`src/rtl/fma_psum_pkg.sv`:
```
// Shared definitions for the per-PE partial-sum context stage.
// The FP width default is shared with the FP FMA wrapper.
package fma_psum_pkg;

    localparam int FP_W_DEFAULT = 16;

    localparam logic [FP_W_DEFAULT-1:0] FP_ZERO = '0;

    typedef enum logic [1:0] {
        IDLE     = 2'd0,
        ACC      = 2'd1,
        ACC_FULL = 2'd2
    } psum_state_e;

endpackage

```
`src/rtl/psum_shadow_reg.sv`:
```
// Shadow register of one PE: holds a finished partial sum and forms one
// link of the column shift-out chain. A capture always wins over a shift.
module psum_shadow_reg #(
    parameter int FP_W = 16
) (
    input  logic            clk_i,
    input  logic            rstn_i,
    input  logic            capture_i,
    input  logic [FP_W-1:0] capture_data_i,
    input  logic            shift_i,
    input  logic [FP_W-1:0] shift_data_i,
    input  logic            shift_vld_i,
    output logic [FP_W-1:0] data_o,
    output logic            vld_o
);

    logic [FP_W-1:0] data_q, data_d;
    logic            vld_q, vld_d;

    // Next shadow contents: local capture first, upstream shift second, else hold.
    always_comb begin
        data_d = data_q;
        vld_d  = vld_q;
        if (capture_i) begin
            data_d = capture_data_i;
            vld_d  = 1'b1;
        end else if (shift_i) begin
            data_d = shift_data_i;
            vld_d  = shift_vld_i;
        end
    end

    // Shadow data/valid storage with synchronous active-low reset.
    always_ff @(posedge clk_i) begin
        if (!rstn_i) begin
            data_q <= '0;
            vld_q  <= 1'b0;
        end else begin
            data_q <= data_d;
            vld_q  <= vld_d;
        end
    end

    assign data_o = data_q;
    assign vld_o  = vld_q;

endmodule

```
`src/rtl/fma_psum_ctx.sv`:
```
// Partial-sum context stage sitting right after the FP FMA wrapper.
// Owns the accumulator fed back as the FMA addend, counts MACs per context,
// and hands finished sums to the shadow register on a context switch.
module fma_psum_ctx
    import fma_psum_pkg::*;
#(
    parameter int FP_W       = FP_W_DEFAULT,
    parameter int CNT_W      = 16,
    parameter bit PRELOAD_EN = 1'b1
) (
    input  logic             i_clk,
    input  logic             i_rstn,
    input  logic             i_pipeline_en,
    input  logic             i_mac_valid,
    input  logic [FP_W-1:0]  i_fma_res,
    output logic [FP_W-1:0]  o_fma_c,
    input  logic             i_cswitch,
    input  logic [FP_W-1:0]  i_preload,
    input  logic             i_shift_en,
    input  logic [FP_W-1:0]  i_shift_in,
    input  logic             i_shift_in_vld,
    output logic [FP_W-1:0]  o_shift_out,
    output logic             o_shift_out_vld,
    output logic [CNT_W-1:0] o_mac_cnt,
    output logic             o_ovf
);

    localparam logic [FP_W-1:0]  ZERO    = FP_W'(FP_ZERO);
    localparam logic [CNT_W-1:0] CNT_MAX = {CNT_W{1'b1}};

    psum_state_e state_q, state_d;

    logic [FP_W-1:0]  acc_q, acc_d;
    logic [CNT_W-1:0] cnt_q, cnt_d;
    logic [CNT_W-1:0] macCnt_q, macCnt_d;
    logic             ovf_q, ovf_d;

    logic             switchEn;
    logic             ctxOpen;
    logic             captureEn;
    logic             ovfEv;
    logic             shiftEn;
    logic             shadowVld;
    logic             shadowVldNext;
    logic [FP_W-1:0]  shadowData;
    logic [FP_W-1:0]  preloadVal;

    // A stalled pipeline ignores the context switch entirely, addend included.
    assign switchEn   = i_pipeline_en & i_cswitch;
    assign preloadVal = PRELOAD_EN ? i_preload : ZERO;
    assign o_fma_c    = switchEn ? preloadVal : acc_q;

    // FSM state register.
    always_ff @(posedge i_clk) begin
        if (!i_rstn) begin
            state_q <= IDLE;
        end else begin
            state_q <= state_d;
        end
    end

    // FSM outputs: capture, overflow and shift strobes derived from the state.
    always_comb begin
        ctxOpen   = (state_q != IDLE);
        captureEn = switchEn & ctxOpen & (i_shift_en | ~shadowVld);
        ovfEv     = switchEn & ctxOpen & ~i_shift_en & shadowVld;
        shiftEn   = i_pipeline_en & i_shift_en & ~captureEn;
        if (captureEn) begin
            shadowVldNext = 1'b1;
        end else if (shiftEn) begin
            shadowVldNext = i_shift_in_vld;
        end else begin
            shadowVldNext = shadowVld;
        end
    end

    // FSM next state: an open context is ACC_FULL exactly while the shadow is occupied.
    always_comb begin
        state_d = state_q;
        if (i_pipeline_en) begin
            case (state_q)
                IDLE: begin
                    if (i_cswitch) begin
                        state_d = shadowVldNext ? ACC_FULL : ACC;
                    end
                end
                ACC, ACC_FULL: begin
                    state_d = shadowVldNext ? ACC_FULL : ACC;
                end
                default: state_d = IDLE;
            endcase
        end
    end

    // Accumulator and MAC counter: restart on a context switch, else accumulate.
    always_comb begin
        acc_d = acc_q;
        cnt_d = cnt_q;
        if (i_pipeline_en) begin
            if (i_cswitch) begin
                acc_d = i_mac_valid ? i_fma_res : preloadVal;
                cnt_d = i_mac_valid ? CNT_W'(1) : '0;
            end else if (i_mac_valid) begin
                acc_d = i_fma_res;
                cnt_d = (cnt_q == CNT_MAX) ? cnt_q : cnt_q + CNT_W'(1);
            end
        end
    end

    // Completed-context count and sticky overflow flag.
    always_comb begin
        macCnt_d = captureEn ? cnt_q : macCnt_q;
        ovf_d    = ovf_q | ovfEv;
    end

    // Datapath registers with synchronous active-low reset.
    always_ff @(posedge i_clk) begin
        if (!i_rstn) begin
            acc_q    <= '0;
            cnt_q    <= '0;
            macCnt_q <= '0;
            ovf_q    <= 1'b0;
        end else begin
            acc_q    <= acc_d;
            cnt_q    <= cnt_d;
            macCnt_q <= macCnt_d;
            ovf_q    <= ovf_d;
        end
    end

    psum_shadow_reg #(
        .FP_W (FP_W)
    ) u_shadow (
        .clk_i          (i_clk),
        .rstn_i         (i_rstn),
        .capture_i      (captureEn),
        .capture_data_i (acc_q),
        .shift_i        (shiftEn),
        .shift_data_i   (i_shift_in),
        .shift_vld_i    (i_shift_in_vld),
        .data_o         (shadowData),
        .vld_o          (shadowVld)
    );

    assign o_shift_out     = shadowData;
    assign o_shift_out_vld = shadowVld;
    assign o_mac_cnt       = macCnt_q;
    assign o_ovf           = ovf_q;

endmodule

```
`config.mk`:
```
export PLATFORM = ihp-sg13g2
export DESIGN_NAME = fma_psum_ctx
export DESIGN_NICKNAME = d
export VERILOG_FILES = /design/src/rtl/fma_psum_pkg.sv /design/src/rtl/psum_shadow_reg.sv /design/src/rtl/fma_psum_ctx.sv
export SDC_FILE = /design/constraint.sdc
export NUM_CORES = 1
export LEC_CHECK = 0
export BUFFER_PORTS_ARGS = -buffer_cell sg13g2_buf_2
export CELL_PAD_IN_SITES_DETAIL_PLACEMENT = 0
export CELL_PAD_IN_SITES_GLOBAL_PLACEMENT = 1
export CORE_MARGIN = 20
export CORE_UTILIZATION = 44
export CTS_BUF_LIST = sg13g2_buf_4 sg13g2_buf_8 sg13g2_buf_16
export CTS_CLUSTER_SIZE = 8
export DETAILED_ROUTE_END_ITERATION = 16
export GPL_TIMING_DRIVEN = 0
export MAX_ROUTING_LAYER = Metal4
export PLACE_DENSITY = 0.83
export SLEW_MARGIN = 0
export SYNTH_ARGS = -nofsm -noshare
export SYNTH_HDL_FRONTEND = slang
export SYNTH_SLANG_ARGS = --single-unit
```
`constraint.sdc`:
```
create_clock -name i_clk -period 2.18 [get_ports i_clk]
set_input_delay 0.327 -clock i_clk [delete_from_list [all_inputs] [get_ports i_clk]]
set_output_delay 0.327 -clock i_clk [all_outputs]
set_load 0.01 [all_outputs]
```
==> flow_metrics.tcl, run 1 <==
set metrics [dict create \
    ys_warn_count 1 \
    viasPerCell 5.48 \
    max_stage_delay_ps 240 \
    crit_chain "buf_2, and2_1, buf_8, buf_1, buf_1, buf_1, mux2_1, buf_2" \
    setup_viol 0 \
    fmax_ghz 0.543 \
    fp.dieH_um 165 \
    layout.cells.non_filler 642 \
    dieArea_sq_um 27300 \
    swShare 0.177 \
    cts.sink_count 68 \
    fill_cells 820 \
    wl_per_cell_um 25.5 \
    syn-mean-instance-area_sq_um 16.6 \
    cpMaxStageDelayCell "buf_1" \
    drt-total-wl_mm 16.3 \
    power_frac_clock 0.433 \
    worst_setup_path_end_kind "primary output" \
    grt_pass1_wl_mm 25.2 \
    drc 0 \
    period_minus_slack_ps 1840 \
    hold_ws_ps 98.8 \
    area_growth_pct 35.0 \
    power.switching_mw 0.652 \
    cts_tree "built" \
    critPathKind "input port to primary output" \
    post_cts_resized 0 \
    cts_inserted_buffers 17 \
    syn_inst 416 \
    clock_path_buffers 2 \
    cap_violations 0 \
    metal3_length_mm 7.89 \
    slew_violations 0 \
    dp_cells 613 \
    path_clk_slew_ps 30 \
    ys.flop_type "dfrbpq_1" \
    pwr-share-comb 0.083 \
    mostFrequentLayoutCell "buf_2" \
    total_leakage_power_nw 419 \
    hold_viol_final 0 \
    antenna_found_initial 0 \
    intPower_mw 3.03 \
    fanout_violations 1 \
    final_cell_area_sq_um 9340 \
    metal2_length_mm 8.24 \
    vias 3521 \
    layout_common_cells "105 x buf_2, 68 x dfrbpq_1, 68 x tiehi, 59 x o21ai_1, 43 x buf_1" \
    design.core.area_sq_um 15100 \
    cp.required_ps 1850 \
    ir_drop_v 0.00736 \
    routed.top_layer "Metal4" \
    gp_congestion 0.663 \
    wl_metal4_um 212 \
    holdBufCountCts 0 \
    regArea_sq_um 3330 \
    ioPinCount 105 \
    rsz0062_at_grt "no" \
    power.density_cell_area_nw_per_um2 394 \
    finClkSkew_ps 17.3 \
    clock_latency_ps 470 \
    synth.top_cell.area_share 0.482 \
    critPathMaxFanout 8 \
    numPortBuffers 103 \
    place_area_sq_um 8530 \
    status "finished with violations" \
    overflow 0 \
    die_w_um 165 \
    ys_seq_area_frac 0.482 \
    grt_usage 0.115 \
    synth_top_area_cell "dfrbpq_1" \
    postCtsSetupBuffers 0 \
    violations "max-fanout violations" \
    period_share 0.845 \
    first_iter_violations 149 \
    first_pass_iters 4 \
    grt_max_degree 17 \
    tap_cells 0 \
    cp-start-kind "input port" \
    synth_area_leaders "dfrbpq_1 48%, o21ai_1 7.7%, mux2_1 4.5%" \
    setup_tns_ps 0 \
    cts_root_buf "buf_4" \
    drive_gt1_frac 0.285 \
    ys_ff_latch 68 \
    multi_input_area_sq_um 3120 \
    initial_core_util 0.458 \
    critPathMostFrequentCell "buf_1" \
    worst_pin_slew_ps 349 \
    nets 687 \
    num_rows 32 \
    holdCritPathClass "input port to register" \
    fin_util 0.619 \
    pwr-share-seq 0.483 \
    cp.arrival_ps 1510 \
    htreeDepth 4 \
    syn_area_sq_um 6920 \
    dp.final_hpwl_mm 13.2 \
    diodes 0 \
    first_global_vias 3795 \
    max_slew_margin 0.861 \
    yosysUniqueCellTypes 32 \
    detail-route-antenna-nets 0 \
]
==> cell usage after synthesis, drive strengths merged, types with 5 or more instances <==
library cell  instances
nand3                10
inv                  13
nor2                 31
dfrbpq               68
a21oi                49
buf                  30
nor2b                 5
nand2                44
nand2b               20
o21ai                59
mux2                 17
nor3                 38
==> worst max-delay path: cells and delay by family <==
family	cells	cell delay [ps]
buffers and inverters	6	880
muxes	1	210
and+or+nand+nor	1	100
==> metrics by stage <==
step                      setup WS [ps]  power (mW)
after floorplan                     866        1.96
after global placement              679        2.08
after detailed placement            218        2.10
after CTS                           325        3.70
after global routing                251        3.79
final                               339        3.68
==> flip-flops by register name (all words and copies together) (netlist names) <==
register         flops
u_shadow.vld_o       1
o_ovf                1
state_q              2
acc_q               16
u_shadow.data_o     16
o_mac_cnt           16
cnt_q               16
==> kinds of logic (layout without fill, tap and decap cells) <==
kind of cell,Yosys count,in the layout,synth area share
other,1,68,0.00105
DFF,68,68,0.482
muxes,17,17,0.0446
AOI/OAI and AO/OA,116,116,0.169
and+or+nand+nor,171,171,0.237
buffers and inverters,43,202,0.0666
==> routing by layer <==
metal | track usage | vias to the layer above
Metal5 | - | -
Metal4 | 0 | 0
Metal3 | 0.144 | 49
Metal2 | 0.193 | 1597
Metal1 | - | 1875
==> cell type report <==
type                       instances  share of cell area
sequential                        68               0.357
multi-input combinational        304               0.334
timing repair buffer             130               0.121
clock buffer                      17              0.0793
tie                               68              0.0528
buffer                            30              0.0418
inverter                          13             0.00758
clock inverter                    12             0.00699
==> power groups by stage <==
| stage | combinational [mW] | sequential, mW | clock [mW] |
|---|---|---|---|
| 3_5_place_dp | 0.304 | 1.80 | 0 |
| 5_1_grt | 0.335 | 1.78 | 1.67 |
| 2_1_floorplan | 0.170 | 1.79 | 0 |
| 4_1_cts | 0.306 | 1.78 | 1.62 |
| 3_3_place_gp | 0.287 | 1.80 | 0 |
| 6_report | 0.306 | 1.78 | 1.59 |
==> final timing paths <==
check | from | depth (start not counted) | end | slack [ps]
setup / recovery | i_pipeline_en | 8 | o_fma_c[14] | 340
hold / removal | i_shift_in[0] | 3 | u_shadow.data_o[0]$_SDFFE_PN0P_ | 100
setup reg to reg | cnt_q[3]$_SDFFE_PN0P_ | 7 | cnt_q[0]$_SDFFE_PN0P_ | 730
hold reg to reg | o_mac_cnt[4]$_SDFFE_PN0P_ | 2 | o_mac_cnt[4]$_SDFFE_PN0P_ | 300
(Power assumes the default switching activity.)
==> run 2: changes to the inputs <==
--- a/config.mk
+++ b/config.mk
@@ -9,13 +9,13 @@
 export CELL_PAD_IN_SITES_DETAIL_PLACEMENT = 0
 export CELL_PAD_IN_SITES_GLOBAL_PLACEMENT = 1
 export CORE_MARGIN = 20
-export CORE_UTILIZATION = 44
+export CORE_UTILIZATION = 39
 export CTS_BUF_LIST = sg13g2_buf_4 sg13g2_buf_8 sg13g2_buf_16
 export CTS_CLUSTER_SIZE = 8
 export DETAILED_ROUTE_END_ITERATION = 16
 export GPL_TIMING_DRIVEN = 0
 export MAX_ROUTING_LAYER = Metal4
-export PLACE_DENSITY = 0.83
+export PLACE_DENSITY = 0.78
 export SLEW_MARGIN = 0
 export SYNTH_ARGS = -nofsm -noshare
 export SYNTH_HDL_FRONTEND = slang
==> constraint.sdc (replaced) <==
create_clock -name i_clk -period 1.5 [get_ports i_clk]
set_input_delay 0.225 -clock i_clk [delete_from_list [all_inputs] [get_ports i_clk]]
set_output_delay 0.225 -clock i_clk [all_outputs]
set_load 0.01 [all_outputs]
==> flow_metrics.tcl, run 2 (synthesis results as in run 1) <==
set metrics [dict create \
    ff2ff_setup_slack_ps 110 \
    period_minus_slack_ps 1400 \
    numPortBuffers 103 \
    max_slew_margin 0.869 \
    cp-start-kind "input port" \
    htreeDepth 4 \
    clock_path_buffers 2 \
    grt_usage 0.109 \
    holdCritPathClass "input port to register" \
    cp-startpoint "i_pipeline_en" \
    antenna_found_initial 0 \
    fill_cells 971 \
    path_clk_slew_ps 30 \
    clock_latency_ps 460 \
    overflow 0 \
    grt_max_degree 17 \
    r2r_cells 7 \
    place_area_sq_um 8530 \
    critPathKind "input port to primary output" \
    cts_inserted_buffers 17 \
    first_global_vias 3849 \
    cts_root_buf "buf_4" \
    fin_total_pwr_mw 5.40 \
    power.density_cell_area_nw_per_um2 552 \
    viasPerCell 5.46 \
    die_w_um 173 \
    design.core.area_sq_um 17100 \
    gp_congestion 0.685 \
    tap_cells 0 \
    setup_viol 0 \
    drive_gt1_frac 0.286 \
    period_share 0.936 \
    worst_pin_slew_ps 330 \
    dieArea_sq_um 30000 \
    cts.sink_count 68 \
    layout_common_cells "107 x buf_2, 68 x tiehi, 67 x dfrbpq_1, 59 x o21ai_1, 40 x buf_1" \
    hold_ws_ps 12.0 \
    diodes 0 \
    cp.required_ps 1270 \
    mostFrequentLayoutCell "buf_2" \
    postCtsSetupBuffers 0 \
    final_cell_area_sq_um 9780 \
    worstHoldEndpoint "acc_q[14]$_SDFFE_PN0P_" \
    detail-route-antenna-nets 0 \
    num_rows 34 \
    wl_per_cell_um 25.5 \
    total_leakage_power_nw 519 \
    vias 3643 \
    grt_pass1_wl_mm 26.4 \
    violations "max-fanout violations" \
    cap_violations 0 \
    dp.final_hpwl_mm 13.6 \
    ioPinCount 105 \
    finClkSkew_ps 5.63 \
    hold_path.startpoint "i_preload[14]" \
    fanout_violations 1 \
    r2r_start "cnt_q[0]$_SDFFE_PN0P_" \
    first_pass_iters 6 \
    status "finished with violations" \
    worst_setup_path_end_kind "primary output" \
    r2r_end "cnt_q[13]$_SDFFE_PN0P_" \
    nets 712 \
    hold_viol_final 0 \
    whs_path_depth 3 \
    cts_tree "built" \
    fin_util 0.572 \
    fp.dieH_um 173 \
    initial_core_util 0.405 \
    rsz0062_at_grt "no" \
    fmax_ghz 0.712 \
    critPathMaxFanout 8 \
    slew_violations 0 \
    ir_drop_v 0.00684 \
    drc 0 \
    first_iter_violations 124 \
    cp.arrival_ps 1180 \
    area_growth_pct 41.4 \
    drt-total-wl_mm 17.0 \
]
## run 2: changes by cell type in the layout (fill, tap and decap cells not counted)
cell	previous run	this run
and3_2	0	1
dlygate4sd3_1	0	25
nor4_2	0	1
nor2_2	1	3
and3_1	3	2
buf_2	105	107
buf_1	43	40
dfrbpq_1	68	67
dfrbpq_2	0	1
nor4_1	4	3
buf_4	4	5
nor2_1	30	28
## run 2: area by class of cell
class / instances / area [sq um] / area share
timing repair buffer: 155 / 1550 / 0.158
tie: 68 / 494 / 0.0505
inverter: 13 / 70.8 / 0.00724
sequential: 68 / 3330 / 0.341
clock inverter: 12 / 65.3 / 0.00668
clock buffer: 17 / 740 / 0.0757
buffer: 30 / 392 / 0.0401
multi-input combinational: 304 / 3140 / 0.321
## run 2: metal layers
layer   up-vias  track usage  wire [um]
Metal1     1933            -          -
Metal2     1642        0.191       8650
Metal3       68        0.129       7870
Metal4        0            0        511
Metal5        -            -          0
## run 2: what timing repair did
item,in CTS,in global routing
setup endpoints to repair,8,11
pin swaps,0,0
hold buffers,25,0
gates resized for setup,2,7
endpoints found under the hold margin,25,0
## run 2: through the flow
step / setup slack, ps / setup TNS [ps] / cells
CTS: 27.7 / 0 / 667
global route: 8.08 / 0 / 667
global placement: 84.3 / 0 / 586
detailed placement: -371 / -10390 / 613
finish: 95.8 / 0 / 667
floorplan: 362 / 0 / 483
## run 2: worst max path at each step
stage | end | slack (ps) | depth (start not counted)
finish | o_fma_c[5] | 100 | 8
global placement | cnt_q[10]$_SDFFE_PN0P_ | 80 | 7
CTS | o_fma_c[14] | 30 | 8
floorplan | o_mac_cnt[10]$_SDFFE_PN0P_ | 360 | 9
global route | cnt_q[0]$_SDFFE_PN0P_ | 8 | 7
detailed placement | o_mac_cnt[15]$_SDFFE_PN0P_ | -370 | 10
## run 2: report_power, final
part	switching (mW)	total [mW]	internal (mW)
sequential	0.0400	2.59	2.55
clock	0.670	2.32	1.65
combinational	0.250	0.487	0.237
## run 2: worst max-delay path, stage by stage
cell and delay (ps):
buf_2 70, and2_1 100, buf_8 80, buf_2 150, buf_2 140, buf_4 140
mux2_1 180, buf_2 100
==> run 3: changes to the inputs <==
--- a/config.mk
+++ b/config.mk
@@ -5,9 +5,11 @@
 export SDC_FILE = /design/constraint.sdc
 export NUM_CORES = 1
 export LEC_CHECK = 0
+export ABC_AREA = 0
 export BUFFER_PORTS_ARGS = -buffer_cell sg13g2_buf_2
 export CELL_PAD_IN_SITES_DETAIL_PLACEMENT = 0
 export CELL_PAD_IN_SITES_GLOBAL_PLACEMENT = 1
+export CORE_ASPECT_RATIO = 0.9
 export CORE_MARGIN = 20
 export CORE_UTILIZATION = 39
 export CTS_BUF_LIST = sg13g2_buf_4 sg13g2_buf_8 sg13g2_buf_16
==> flow_metrics.tcl, run 3 (synthesis results as in run 1) <==
set metrics [dict create \
    pwr-share-seq 0.488 \
    viasPerCell 5.41 \
    cts_root_buf "buf_8" \
    max_slew_margin 0.890 \
    holdBufCountCts 0 \
    cp.required_ps 1270 \
    overflow 0 \
    power.switching_mw 0.945 \
    fp.dieH_um 166 \
    clock_path_buffers 2 \
    worst_pin_slew_ps 276 \
    fin_total_pwr_mw 5.32 \
    diodes 0 \
    gp_congestion 0.677 \
    ir_drop_v 0.00642 \
    dieArea_sq_um 30000 \
    first_global_vias 3750 \
    drt-total-wl_mm 16.7 \
    detail-route-antenna-nets 0 \
    cp-start-kind "input port" \
    cts.sink_count 68 \
    die_w_um 180 \
    cts_inserted_buffers 17 \
    power.density_cell_area_nw_per_um2 567 \
    preCtsSetupSlack_ps -377 \
    ioPinCount 105 \
    cap_violations 0 \
    cp.arrival_ps 1220 \
    first_pass_iters 4 \
    drc 0 \
    wl_per_cell_um 26.0 \
    violations "max-fanout violations" \
    area_growth_pct 35.6 \
    grt_max_degree 17 \
    tap_cells 0 \
    num_rows 32 \
    worst_setup_path_end_kind "primary output" \
    hold_viol_final 0 \
    routed.top_layer "Metal4" \
    metal2_length_mm 8.25 \
    cts_tree "built" \
    grt_pass1_wl_mm 25.5 \
    holdCritPathClass "input port to register" \
    dp.final_hpwl_mm 13.6 \
    mostFrequentLayoutCell "buf_2" \
    total_leakage_power_nw 531 \
    clock_latency_ps 290 \
    antenna_found_initial 0 \
    fin_ws_ps 56.4 \
    rsz0062_at_grt "no" \
    period_share 0.962 \
    period_minus_slack_ps 1440 \
    swShare 0.178 \
    fmax_ghz 0.693 \
    setup_viol 0 \
    critPathMaxFanout 8 \
    fill_cells 977 \
    power_frac_clock 0.428 \
    critPathKind "input port to primary output" \
    wl_metal4_um 343 \
    layout_common_cells "107 x buf_2, 68 x tiehi, 67 x dfrbpq_1, 59 x o21ai_1, 42 x buf_1" \
    hold_ws_ps 166 \
    fanout_violations 1 \
    nets 689 \
    path_clk_slew_ps 30 \
    htreeDepth 4 \
    numPortBuffers 103 \
    vias 3483 \
    slew_violations 0 \
    finClkSkew_ps 2.78 \
    pwr-share-comb 0.084 \
    intPower_mw 4.37 \
    metal3_length_mm 8.15 \
    status "finished with violations" \
    design.core.area_sq_um 17000 \
    grt_usage 0.104 \
    initial_core_util 0.408 \
    drive_gt1_frac 0.293 \
    first_iter_violations 213 \
]
[run 3: cell types whose count changed in the layout (fill, tap and decap cells not counted), sizes merged]
cell         delta
dlygate4sd3    -25
buf             +2
[run 3: final timing paths]
check,cells past startpoint,endpoint,startpoint,slack [ps]
min reg2reg,2,o_ovf$_SDFF_PN0_,o_ovf$_SDFF_PN0_,280
max reg2reg,7,cnt_q[13]$_SDFFE_PN0P_,cnt_q[0]$_SDFFE_PN0P_,110
min,3,u_shadow.data_o[0]$_SDFFE_PN0P_,i_shift_in[0],170
max,8,o_fma_c[11],i_pipeline_en,60
[run 3: area by class of cell]
class | count | area [sq um] | area share
multi-input cells | 304 | 3120 | 0.333
plain buffers | 30 | 390 | 0.0416
inverters | 13 | 70.8 | 0.00754
flip-flops and latches | 68 | 3330 | 0.355
repair buffers | 132 | 1160 | 0.123
clock inverters | 12 | 65.3 | 0.00696
clock buffers | 17 | 749 | 0.0799
tie cells | 68 | 494 | 0.0526
[run 3: per-stage QoR]
step / TNS, ps / cell area [sq um] / std cells / util
final: 0 / 9380 / 644 / 0.553
after global routing: 0 / 9380 / 644 / 0.553
after CTS: 0 / 9370 / 644 / 0.553
after detailed placement: -11210 / 8530 / 613 / 0.503
after global placement: 0 / 8340 / 586 / 0.492
after floorplan: 0 / 7400 / 483 / -
[run 3: power by group through the flow]
stage               Combinational [mW]  Clock, mW  Sequential, mW
floorplan                        0.248          0            2.61
global placement                 0.421          0            2.61
detailed placement               0.444          0            2.61
CTS                              0.448       2.32            2.59
global route                     0.491       2.40            2.60
finish                           0.448       2.28            2.59
[run 3: metal layers]
layer,vias up,GRT usage
Metal1,1883,-
Metal3,72,0.133
Metal4,0,0
Metal5,-,-
Metal2,1528,0.172
[run 3: timing repair]
item / CTS / global route
cloned: 0 / 0
setup endpoints to repair: 20 / 10
resized for setup: 2 / 4
setup buffers: 2 / 0
[run 3: critical path, stage by stage]
cell and delay, ps:
buf_2 80, and2_1 110, buf_8 80, buf_2 140, buf_1 150, buf_4 170
mux2_1 170, buf_2 100
